### config.mk
export PLATFORM = ihp-sg13g2
export DESIGN_NAME = mem_arb
export DESIGN_NICKNAME = d
export VERILOG_FILES = /design/src/rtl/mem_arb.sv
export SDC_FILE = /design/constraint.sdc
export NUM_CORES = 1
export LEC_CHECK = 0
export BUFFER_PORTS_ARGS = -buffer_cell sg13g2_buf_2
export CAP_MARGIN = 0
export CELL_PAD_IN_SITES_DETAIL_PLACEMENT = 0
export CELL_PAD_IN_SITES_GLOBAL_PLACEMENT = 1
export CORE_MARGIN = 24
export CORE_UTILIZATION = 18
export DETAILED_ROUTE_END_ITERATION = 10
export PLACE_DENSITY = 0.87
export SLEW_MARGIN = 10
export SYNTH_ARGS = -nofsm -noshare
export SYNTH_HDL_FRONTEND = slang
export SYNTH_SLANG_ARGS = --single-unit
export TNS_END_PERCENT = 1
### constraint.sdc
create_clock -name clk_i -period 1 [get_ports clk_i]
set_input_delay 0 -clock clk_i [delete_from_list [all_inputs] [get_ports clk_i]]
set_output_delay 0 -clock clk_i [all_outputs]
set_load 0.005 [all_outputs]
### src/rtl/mem_arb.sv
// Two-master memory arbiter: round-robin between the CPU data port (m0) and the
// debug/loader port (m1). m1 can take a bounded exclusive lock; read data is routed back to its owner.
module mem_arb #(
  parameter int unsigned XLEN     = 32,
  parameter int unsigned LOCK_MAX = 256
) (
  input  logic            clk_i,
  input  logic            rst_n_i,
  input  logic            m0_req_i,
  input  logic            m0_we_i,
  input  logic [XLEN-1:0] m0_addr_i,
  input  logic [XLEN-1:0] m0_wdata_i,
  input  logic [3:0]      m0_be_i,
  output logic            m0_gnt_o,
  output logic            m0_rvld_o,
  output logic [XLEN-1:0] m0_rdata_o,
  input  logic            m1_req_i,
  input  logic            m1_we_i,
  input  logic [XLEN-1:0] m1_addr_i,
  input  logic [XLEN-1:0] m1_wdata_i,
  input  logic [3:0]      m1_be_i,
  input  logic            m1_lock_i,
  output logic            m1_gnt_o,
  output logic            m1_rvld_o,
  output logic [XLEN-1:0] m1_rdata_o,
  output logic            mem_en_o,
  output logic [3:0]      mem_we_o,
  output logic [XLEN-1:0] mem_addr_o,
  output logic [XLEN-1:0] mem_wdata_o,
  input  logic [XLEN-1:0] mem_rdata_i,
  output logic            lock_timeout_o
);

  localparam int unsigned CW = $clog2(LOCK_MAX + 1);

  typedef enum logic [1:0] {ARB, LOCK, RELEASE} state_t;

  state_t        state_r;
  logic          last_r;     // last granted master: 0 = m0, 1 = m1
  logic [CW-1:0] cnt_r;
  logic          rd_vld_r;
  logic          rd_own_r;   // owner of the read in flight: 0 = m0, 1 = m1
  logic          gnt0;
  logic          gnt1;
  logic          lock_hit;

  // Grants are gated by reset so nothing reaches memory while rst_n_i is low.
  always_comb begin
    gnt0 = 1'b0;
    gnt1 = 1'b0;
    if (rst_n_i) begin
      case (state_r)
        ARB: begin
          if (m0_req_i && m1_req_i) begin
            gnt0 = last_r;
            gnt1 = !last_r;
          end else begin
            gnt0 = m0_req_i;
            gnt1 = m1_req_i;
          end
        end
        LOCK:    gnt1 = m1_req_i;
        RELEASE: gnt0 = m0_req_i;
        default: ;
      endcase
    end
  end

  assign lock_hit = (state_r == LOCK) && m1_lock_i && (cnt_r == CW'(LOCK_MAX));

  assign m0_gnt_o       = gnt0;
  assign m1_gnt_o       = gnt1;
  assign lock_timeout_o = lock_hit;

  always_comb begin
    mem_en_o    = gnt0 | gnt1;
    mem_we_o    = '0;
    mem_addr_o  = m0_addr_i;
    mem_wdata_o = m0_wdata_i;
    if (gnt1) begin
      mem_addr_o  = m1_addr_i;
      mem_wdata_o = m1_wdata_i;
      mem_we_o    = m1_be_i & {4{m1_we_i}};
    end else if (gnt0) begin
      mem_we_o    = m0_be_i & {4{m0_we_i}};
    end
  end

  assign m0_rdata_o = mem_rdata_i;
  assign m1_rdata_o = mem_rdata_i;
  assign m0_rvld_o  = rd_vld_r && !rd_own_r;
  assign m1_rvld_o  = rd_vld_r &&  rd_own_r;

  always_ff @(posedge clk_i or negedge rst_n_i) begin
    if (!rst_n_i) begin
      state_r  <= ARB;
      last_r   <= 1'b1;
      cnt_r    <= '0;
      rd_vld_r <= 1'b0;
      rd_own_r <= 1'b0;
    end else begin
      if (gnt0) begin
        last_r <= 1'b0;
      end else if (gnt1) begin
        last_r <= 1'b1;
      end
      rd_vld_r <= (gnt0 && !m0_we_i) || (gnt1 && !m1_we_i);
      if (gnt0 || gnt1) begin
        rd_own_r <= gnt1;
      end
      case (state_r)
        ARB: begin
          if (gnt1 && m1_lock_i) begin
            state_r <= LOCK;
            cnt_r   <= CW'(1);
          end
        end
        LOCK: begin
          if (!m1_lock_i) begin
            state_r <= ARB;
          end else if (lock_hit) begin
            state_r <= RELEASE;
          end else if (cnt_r != CW'(LOCK_MAX)) begin
            cnt_r <= cnt_r + CW'(1);
          end
        end
        RELEASE: begin
          // m0 is owed the next turn whether or not it took this slot.
          state_r <= ARB;
          last_r  <= 1'b0;
        end
        default: state_r <= ARB;
      endcase
    end
  end

endmodule

; Word-level counts from Yosys, hierarchy flattened
; Index checks and enable logic that the tools add are counted.
[op_classes]
add_sub_neg = 1
eq_ne = 9
muxes = 22
bitwise_logic = 3
reduce_logical = 19
[ops]
columns = operator, count
row1 = $mux 32, 2
row2 = $mux 9, 4
row3 = $pmux 9 s2, 1
row4 = $add 9x1->9 const B, 1
row5 = $eq 9x9->1 const B, 1
row6 = $ne 9x9->1 const B, 1
row7 = $and 4x4->4, 2
row8 = $logic_and 1x1->1, 8
row9 = $mux 4, 2
row10 = $mux 1, 7
row11 = $mux 2, 3
row12 = $ne 2x2->1 const B, 3
row13 = $reduce_and 5->1, 1
row14 = $logic_not 1->1, 4
row15 = $pmux 1 s2, 2
row16 = $pmux 2 s2, 1
row17 = $ne 3x3->1 const B, 1
row18 = $reduce_bool 3->1, 1
row19 = $eq 2x1->1 const B, 1
row20 = $eq 2x2->1 const B, 1
row21 = $logic_not 2->1, 1
row22 = $logic_or 1x1->1, 2
row23 = $ne 2x1->1 const B, 1
row24 = $reduce_and 2->1, 1
row25 = 2 further kinds, 2
[totals]
regBits = 14
input_bits = 175
out_inout_bits = 138
wordCells = 59

; Logic depth before layout (Yosys ltp)
; Gate-level depths: netlist of the first run.
[depth]
ltp_word = 7
depth_mapped = 7
mapped_depth_nobuf = 5

; Least setup slack after synthesis of the first run
; OpenSTA, ideal clock, no wires.
[synth_timing]
kind = reg2reg
startpoint = reg state_r[0]
endpoint = reg cnt_r[7]
setup_ps = 124
t_arrival_ps = 868
required_ps = 876
path_slack_ps = 8
stages_incl_launch_ff = 6
path_buffers = 1
period_less_slack_ps = 992
path_cell_list = dfrbpq_1 buf_16 and4_2 nand3_1 or3_1 a21oi_1
[synth_via]
elab_chain_cells = 6
elab_cells_between_ends = 14
cone_classes = eq/ne: 5 / mux: 3 / reduce/logical: 6
[synth_lines]
columns = item, line
row1 = "start, declared", 38  ; state_t state_r;
row2 = "start signal, assigned", 96  ; state_r <= ARB;
row3 = "start signal, assigned", 114  ; state_r <= LOCK;
row4 = "start signal, assigned", 120  ; state_r <= ARB;
row5 = $eq 2x1->1 / $logic_not 2->1 (equally long branches), "52, 69, 111"
row6 = $pmux 1 s2, 52  ; case (state_r)
row7 = $mux 1, 51  ; if (rst_n_i) begin
row8 = $logic_and 1x1->1, 113  ; if (gnt1 && m1_lock_i) begin
row9 = $ne 2x2->1 (no line), --
row10 = $reduce_and 5->1 (no line), --
row11 = "end signal, assigned", 124  ; cnt_r <= cnt_r + CW'(1);
row12 = "end, declared", 40  ; logic [CW-1:0] cnt_r;
; Several ways; a longest one is shown, not always the timed one.
; A chain may end at the register's enable or synchronous reset.

; Final worst setup path of the first run
[layout_timing]
startpoint = reg state_r[1]
endpoint = out mem_addr_o[29]
[layout_via]
elab_chain_cells = 4
elab_cells_between_ends = 5
cone_classes = eq/ne: 1 / mux: 3 / reduce/logical: 1
[layout_lines]
columns = item, line
row1 = $eq 2x1->1 / $logic_not 2->1 (equally long branches), 52
row2 = $pmux 1 s2 (*), 52
row3 = $mux 1 (*), 51
row4 = $mux 32 (*), 80  ; if (gnt1) begin
row5 = "end, declared", 28  ; output logic [XLEN-1:0] mem_addr_o,
; Every way passes the cells marked *; elsewhere a longest branch is shown, timed or not.

==> results.toml, run 1 <==
[layout]
n_antenna_cell = 0
final_util_pct = 30.6
syn_to_final_growth_pct = 63.3
drive_above_1_share_pct = 59.1
regArea_um2 = 688
multi_input_area_um2 = 1870
fin_nets = 598
fin_cells = 421
fillers = 1165

[die]
start_util_pct = 18.8
tap_cells = 0
fp.coreArea_um2 = 17100
num_rows = 34
die_w_um = 182
die_area_um2 = 33000
die_h_um = 182
io_pins = 313

[clock_network]
numCtsBuffers = 3
clkTransAtPathRegs_ns = 0.05
insertion_delay_ns = 0.18
cts.sinks = 14
cts_tree = "done"
ctsHtreeMaxLevel = 1
root_buffer = "buf_4"
clockBufferDepth = 2

[worst_setup_path]
cp_slowest_cell = "dfrbpq_2"
max_stage_delay_ns = 0.19
cpMostUsedCell = "buf_16"
cp.required_ns = 1.00
crit_arrival_ns = 1.19
endpoint_kind = "output port"
crit_fanout = 7
crit_chain = "nand3b_1 > a21o_1 > inv_4 > buf_16 > buf_16 > mux2_1 > buf_2"
critPathLaunchType = "flop"
crit_type = "reg2out"

[power]
p_int_mw = 1.55
pwr-share-comb_pct = 46.3
p_seq_share_pct = 42.7
power_density_nw_per_um2 = 392
ir_drop_mv = 6.38
p_total_mw = 2.06
p_leak_nw = 784
netSwitchingPower_mw = 0.507
power.share.clock_pct = 11.0
p_sw_share_pct = 24.6

[logic_synthesis]
syn_inst = 231
synth_warnings = 1
synth_xor_area_share_pct = 1.80
synth_comb_area_leader = "multiplexers"
syn_area_per_cell_um2 = 13.9
syn_nets = 406
ys_ff_latch = 14
ys_types = 26
synthMuxAreaShare_pct = 36.1
synth-simple-area-share_pct = 13.8
ys_seq_area_share_pct = 21.3
synth_area_um2 = 3220
synth_compound_area_share_pct = 5.98

[timing]
tightest_slew_ns = 0.221
hold_violations = 0
fin_skew_ns = 0.00397
drv_fanout = 0
setup_viol = 70
post-route-min-period_ns = 1.19
fin_setup_tns_ns = -10.28
setup_ws_ns = -0.188
maxSlewHeadroom_pct = 91.2
period_share_pct = 119
rsz0062_at_grt = "true"
fmax_mhz = 842
slew_viol_final = 0

[place]
place_ws_ns = -0.0843
hpwl_um = 13400
place.gp.congestion = 0.648
io_buffers = 216
numPlacedInstances = 410

[grt]
grt-busiest-layer = "Metal2"
grtUsagemetal3_pct = 9.14
use_metal2_pct = 13.3
globalRouteOverflowTotal = 0
grt_pass1_wl_um = 20000
grt_pass1_vias = 2451
antenna_found_initial = 0
grt_max_degree = 9
grt.total_usage_pct = 5.65
grtUsagemetal4_pct = 0.659

[detailed_routing]
routed_wl_um = 14900
drt-initial-drc-count = 92
via_per_inst = 5.22
drtPass1Iterations = 4
post-route-drc-count = 0
wl_per_cell_um = 35.4
num_vias = 2197
ant_nets = 0

[run]
maxCapViolCount = 0

[status]
outcome = "finished, violations left"
failed_checks = "negative setup slack"

[hold_path]
hold_class = "in2out"
## cell usage in the layout (no fill, tap or decap), drive strengths merged
cell type	instances
inv	12
nor2b	4
nor2	7
or3	3
nand3b	2
nor3	4
dlygate4sd3	1
and4	1
o21ai	12
nor4	2
mux2	64
and2	4
buf	261
xor2	4
a21oi	5
dfrbpq	14
or4	1
nand2	3
nand3	9
a21o	3
nand4	2
nand2b	3
## cell families after synthesis
| group | Yosys count |
|---|---|
| buf+inv | 84 |
| compound gates | 20 |
| mux | 64 |
| flops | 14 |
| xor+xnor | 4 |
| simple gates | 45 |
## cells in the mapped netlist, drive strengths merged
| cell type | instances | area [um^2] |
|---|---|---|
| nor2 | 7 | 50.8 |
| nand2b | 3 | 27.2 |
| buf | 72 | 611 |
| dfrbpq | 14 | 686 |
| nand3 | 9 | 81.6 |
| nand3b | 2 | 25.4 |
| and2 | 4 | 36.3 |
| nor4 | 2 | 21.8 |
| nand2 | 3 | 21.8 |
| a21o | 3 | 38.1 |
| mux2 | 64 | 1160 |
| a21oi | 5 | 45.4 |
| inv | 12 | 67.1 |
| nand4 | 2 | 21.8 |
| or3 | 3 | 38.1 |
| and4 | 1 | 16.3 |
| xor2 | 4 | 58.1 |
| nor3 | 4 | 43.5 |
| nor2b | 4 | 43.5 |
| o21ai | 12 | 109 |
| or4 | 1 | 14.5 |
## metal layers
metal | wire [um] | vias to the layer above
Metal1 | - | 1126
Metal2 | 7620 | 995
Metal3 | 6710 | 76
Metal4 | 562 | 0
Metal5 | 0 | -
## state kept, by name, indices dropped and copies added, names as in the netlist
name / flops
last_r: 1
rd_vld_r: 1
state_r: 2
rd_own_r: 1
cnt_r: 9
## repair_timing
action,in CTS,in global routing
resized for setup,20,5
endpoints found under the setup margin,73,82
setup buffers,6,1
pin swaps,1,0
hold buffers,1,0
hold endpoints to repair,1,0
## area by class of cell
| class | count | share of cell area, % |
|---|---|---|
| repair buffers | 259 | 49.1 |
| flip-flops and latches | 14 | 13.1 |
| multi-input cells | 133 | 35.7 |
| inverters | 12 | 1.35 |
| clock buffers | 3 | 0.828 |
## critical path, delay by kind of cell (launching register included)
family / cells / cell delay [ns]
buffers and inverters: 4 / 0.36
flip-flops: 1 / 0.19
multiplexers: 1 / 0.18
AO/OA/AOI/OAI: 1 / 0.16
AND/OR/NAND/NOR: 1 / 0.12
## power groups by stage
stage               sequential (mW)  combinational [mW]  clock, mW
floorplan                     0.896               0.435          0
global placement              0.888               0.864          0
detailed placement            0.889               0.883          0
CTS                           0.879               0.957      0.235
global route                  0.882                1.03      0.262
finish                        0.880               0.953      0.225
## path summary, 6_finish.rpt
path                                start        endpoint  slack, ns  cells past startpoint
max in group asynchronous         rst_n_i        rd_own_r       0.37                      4
setup reg to reg               state_r[0]        cnt_r[7]      -0.01                      5
setup / recovery               state_r[1]  mem_addr_o[29]      -0.19                      7
min in group asynchronous         rst_n_i      state_r[1]       0.34                      3
hold / removal             mem_rdata_i[3]   m1_rdata_o[3]   0.000006                      0
hold reg to reg                  rd_own_r        rd_own_r       0.33                      1
## per-stage QoR
stage / hold slack (ns) / area [um^2]
2_1_floorplan: 0.0535 / 3220
3_3_place_gp: 0.0000275 / 4920
3_5_place_dp: 0.0000275 / 4920
4_1_cts: 0.0000275 / 5240
5_1_grt: 0.0000610 / 5260
6_report: 0.00000578 / 5260
Note: power is estimated with default switching activity, not from simulation.
==> inputs of run 2 (changes only) <==
Settings changed: CORE_UTILIZATION 18 to 20, PLACE_DENSITY 0.87 to 0.91.
Clock period 1 ns to 1.34 ns, I/O delays scaled along.
==> run 2 against run 1 <==
  * Utilization rose by 0.79 points
  * The flow now finishes without violations
  * Combinational power fell by 37%
  * Clock skew fell by 0.0026 ns
  * Cell area fell by 8.3%
  * Clock-buffer cell count did not move
  * Setup slack improved by 0.29 ns
  * Worst hold slack barely moved
  * Via count fell by 4.9%
  * Routed wire length fell by 3.7%
  * Sequential share of layout area rose by 1.1 points
  * Largest cell class unchanged
  * Total power fell by 30%
  * Flip-flop and latch count did not move
==> results.toml, run 2 (synthesized netlist as in run 1, its figures left out) <==
[die]
fp.coreArea_um2 = 15300
io_pins = 313
die_h_um = 175
start_util_pct = 21.0
tap_cells = 0
die_area_um2 = 30600
num_rows = 32
die_w_um = 175

[place]
hpwl_um = 13100
io_buffers = 216
place.gp.congestion = 0.633
placed_cell_area_um2 = 4730
place_ws_ns = 0.162

[layout]
syn_to_final_growth_pct = 49.7
final_common_cell = "buf_2"
fin_nets = 575
final_cell_mix = "buf_2 (218), mux2_1 (64), dfrbpq_1 (14)"
drive_above_1_share_pct = 58.3
reg_top3 = "cnt_r: 9 flops, state_r: 2 flops"
largest_reg_flops = 9
regMostFlops = "cnt_r"
fillers = 1045
multi_input_area_um2 = 1860
regArea_um2 = 686
n_antenna_cell = 0
fin_area_um2 = 4820

[detailed_routing]
post-route-drc-count = 0
drtPass1Iterations = 4
wl_per_cell_um = 36.0
drt-initial-drc-count = 86
num_vias = 2090
ant_nets = 0
routed_wl_um = 14300
via_per_inst = 5.25

[worst_setup_path]
ff2ff_setup_slack_ns = 0.28
endpoint_kind = "output port"
crit_fanout = 8
r2r-start = "cnt_r[1]"
critPathLaunchType = "flop"
crit_arrival_ns = 1.23
r2r_cells = 4
startpoint = "state_r[1]"
r2r-end = "cnt_r[7]"
crit_type = "reg2out"
cp.required_ns = 1.34

[power]
ir_drop_mv = 5.45
power_density_nw_per_um2 = 298
p_leak_nw = 688

[status]
outcome = "finished clean"

[timing]
rsz0062_at_grt = "false"
setup_ws_ns = 0.105
hold_violations = 0
post-route-min-period_ns = 1.23
maxSlewHeadroom_pct = 88.6
period_share_pct = 92.1
fmax_mhz = 810
drv_fanout = 0
fin_skew_ns = 0.00138
slew_viol_final = 0
tightest_slew_ns = 0.286
setup_viol = 0
fin_setup_tns_ns = 0
hold_ws_ns = 0.00000604

[clock_network]
insertion_delay_ns = 0.17
ctsHtreeMaxLevel = 1
root_buffer = "buf_4"
cts.sinks = 14
cts_tree = "done"
clkTransAtPathRegs_ns = 0.05
numCtsBuffers = 3
postCtsSetupBuffers = 0
clockBufferDepth = 2

[run]
maxCapViolCount = 0

[grt]
globalRouteOverflowTotal = 0
grt_max_degree = 9
antenna_found_initial = 0
grt_pass1_wl_um = 19200
grt_pass1_vias = 2326
grt.total_usage_pct = 5.81

[hold_path]
whs_path_depth = 0
whs_endpoint = "m1_rdata_o[21]"
hold_start = "mem_rdata_i[21]"
hold_class = "in2out"
-- run 2: changes by cell type in the layout (fill, tap and decap cells not counted), moves of 4 or more --
cell    before  now
buf_8        8    1
buf_1       21   12
buf_16       4    0
buf_2      225  218
buf_4        3    7
-- run 2: metal layers --
| layer | share of wire [%] | vias to the layer above | routed length [um] | track usage (%) |
|---|---|---|---|---|
| Metal2 | 51 | 961 | 7330 | 13.4 |
| Metal3 | 47 | 56 | 6710 | 9.76 |
| Metal1 | - | 1073 | - | - |
| Metal5 | 0 | - | 0 | 0 |
| Metal4 | 2.1 | 0 | 304 | 0.505 |
-- run 2: worst max-delay path by stage --
stage | slack (ns) | endpoint
6_report | 0.11 | mem_wdata_o[15]
5_1_grt | 0.006 | mem_wdata_o[15]
4_1_cts | 0.02 | mem_addr_o[12]
3_5_place_dp | 0.16 | mem_wdata_o[9]
3_3_place_gp | 0.23 | mem_wdata_o[5]
2_1_floorplan | 0.35 | cnt_r[7]
-- run 2: per-stage QoR --
step	power, mW	utilization [%]	std cells
after floorplan	0.993	-	231
after global placement	1.26	30.8	394
after detailed placement	1.27	30.8	394
after CTS	1.44	31.3	398
after global routing	1.51	31.4	398
final	1.44	31.4	398
-- run 2: worst max-delay path, cell delays in order, from the launching register on --
cell and delay, ns:
dfrbpq_1 0.18, nand3b_1 0.12, a21o_2 0.19, inv_4 0.05, buf_4 0.12, buf_4 0.13
mux2_1 0.18, buf_2 0.08
-- run 2: power by group --
group,switching (mW),internal (mW)
logic,0.227,0.372
clock network,0.0825,0.0826
registers,0.0360,0.635
total,0.345,1.09
-- run 2: timing repair --
item                       4_1_cts  5_1_grt
hold endpoints to repair         1        0
hold buffers                     1        0
resized for setup                2        6
setup endpoints to repair        7       41
-- run 2: layout make-up --
type,count,area share (%)
clock buffer,3,0.904
inverter,12,1.47
multi-input combinational,133,38.5
sequential,14,14.2
timing repair buffer,236,44.9
==> inputs of run 3 (changes only) <==
Settings changed: ABC_AREA set to 1.
==> run 3 against run 2 <==
  * Setup slack better by 0.0057 ns
  * Worst hold slack hardly changed
  * First-iteration DRC count is 2.3% higher
  * Sequential share of layout area is 0.20 points lower
  * Clock skew is 0.0026 ns higher
  * Flip-flop and latch count stayed put
  * Synthesized cell count is 13% higher
  * Cell count is 6.5% higher
  * Clock-buffer cell count stayed put
  * Synthesized area is 2.3% higher
  * Largest power group unchanged
==> results.toml, run 3 <==
[status]
outcome = "finished clean"

[detailed_routing]
routed_wl_um = 13800
ant_nets = 0
wl_per_cell_um = 32.5
num_vias = 2177
drt-initial-drc-count = 88
drtPass1Iterations = 4
via_per_inst = 5.13
post-route-drc-count = 0

[logic_synthesis]
syn_area_per_cell_um2 = 12.7
yosys-top-cells-count = "buf_1 (64), mux2_1 (64), nand2_1 (25)"
ys_ff_latch = 14
synthFlopType = "dfrbpq_1"
synth_warnings = 1
synth_top_area_cell = "mux2_1"
synth_area_leaders = "mux2_1 (35%), dfrbpq_1 (21%), buf_1 (14%)"
ys_types = 22
ys_seq_area_share_pct = 20.8
syn_inst = 260
synth_area_um2 = 3290
syn_nets = 435
yosys.area.top_type_share_pct = 35.3

[power]
p_total_mw = 1.40
ir_drop_mv = 4.81
power_density_nw_per_um2 = 288
p_leak_nw = 725

[layout]
n_antenna_cell = 0
reg_top3 = "cnt_r: 9 flops, state_r: 2 flops"
fin_nets = 601
regMostFlops = "cnt_r"
final_cell_mix = "buf_2 (222), mux2_1 (64), nand2_1 (25)"
final_common_cell = "buf_2"
largest_reg_flops = 9
syn_to_final_growth_pct = 48.5
drive_above_1_share_pct = 54.7

[timing]
rsz0062_at_grt = "false"
fmax_mhz = 814
period_share_pct = 91.7
setup_viol = 0
slew_viol_final = 0
maxSlewHeadroom_pct = 90.3
tightest_slew_ns = 0.244
hold_violations = 0
drv_fanout = 0
fin_skew_ns = 0.00401
post-route-min-period_ns = 1.23
fin_setup_tns_ns = 0

[worst_setup_path]
crit_fanout = 8
setup.worst_path.end = "mem_wdata_o[27]"
ff2ff_setup_slack_ns = 0.24
r2r-start = "cnt_r[0]"
startpoint = "state_r[1]"
endpoint_kind = "output port"
cp.required_ns = 1.34
crit_type = "reg2out"
r2r_cells = 8
critPathLaunchType = "flop"
crit_arrival_ns = 1.23
r2r-end = "cnt_r[7]"

[die]
io_pins = 313
fp.coreArea_um2 = 16000
start_util_pct = 20.6
num_rows = 33
die_area_um2 = 31100
die_h_um = 176
tap_cells = 0
die_w_um = 176

[clock_network]
ctsHtreeMaxLevel = 1
clkTransAtPathRegs_ns = 0.05
root_buffer = "buf_4"
cts.sinks = 14
insertion_delay_ns = 0.18
cts_tree = "done"
numCtsBuffers = 3
clockBufferDepth = 2
postCtsSetupBuffers = 0

[place]
place.gp.congestion = 0.656
io_buffers = 216
hpwl_um = 12800

[run]
maxCapViolCount = 0

[grt]
grt.total_usage_pct = 5.36
grt_pass1_vias = 2223
globalRouteOverflowTotal = 0
grt_max_degree = 9
antenna_found_initial = 0
grt_pass1_wl_um = 18200

[hold_path]
hold_class = "in2out"
[run 3: critical path, cell delays in order, from the launching register on]
cell and delay (ns):
dfrbpq_1 0.20, inv_2 0.05, nand3_1 0.08, nor2_2 0.11, buf_8 0.11, buf_1 0.20, mux2_1 0.21, buf_2 0.09
[run 3: worst min path at each step]
stage,endpoint,cells past startpoint,slack (ns),start
finish,m1_rdata_o[26],0,0.000005,mem_rdata_i[26]
global route,m0_rdata_o[10],0,0.00008,mem_rdata_i[10]
CTS,m1_rdata_o[11],0,0.00003,mem_rdata_i[11]
detailed placement,m1_rdata_o[11],0,0.00003,mem_rdata_i[11]
global placement,m1_rdata_o[11],0,0.00003,mem_rdata_i[11]
floorplan,m0_rdata_o[0],1,0.05,mem_rdata_i[0]
[run 3: through the flow]
stage          std cells  worst slack [ns]  cell area (um^2)  hold slack, ns  utilization [%]
2_1_floorplan        260             0.380              3290          0.0535                -
3_3_place_gp         420             0.243              4800       0.0000277             30.0
3_5_place_dp         420             0.197              4800       0.0000277             30.0
4_1_cts              424            0.0305              4860       0.0000277             30.4
5_1_grt              424           0.00232              4890       0.0000812             30.6
6_report             424             0.111              4890      0.00000501             30.6
[run 3: final cells by class]
type / count / area, um^2
Clock buffer: 3 / 43.5
Fill cell: 1090 / 11100
Inverter: 23 / 127
Multi-Input combinational cell: 149 / 1890
Sequential cell: 14 / 686
Timing Repair Buffer: 235 / 2140
[run 3: per-layer routing]
layer   GRT usage, %  vias to the layer above  routed length, um
Metal1             -                     1136                  -
Metal2          12.6                     1021               7410
Metal3          9.06                       20               6310
Metal4         0.102                        0                 81
Metal5             0                        -                  0
[run 3: logic make-up after synthesis]
group,synth area share [%]
buffers and inverters,21.8
and+or+nand+nor,17.9
muxes,35.3
AOI/OAI and AO/OA,4.24
DFF,20.8
[run 3: timing repair]
item | 4_1_cts | 5_1_grt
pin swaps | 0 | 1
endpoints found under the hold margin | 1 | 0
hold buffers | 1 | 0
gates resized for setup | 2 | 6
setup endpoints to repair | 3 | 51
[run 3: where the power goes]
group          internal (mW)  switching, mW
Clock                 0.0827         0.0858
Combinational          0.363          0.229
Sequential             0.620         0.0236
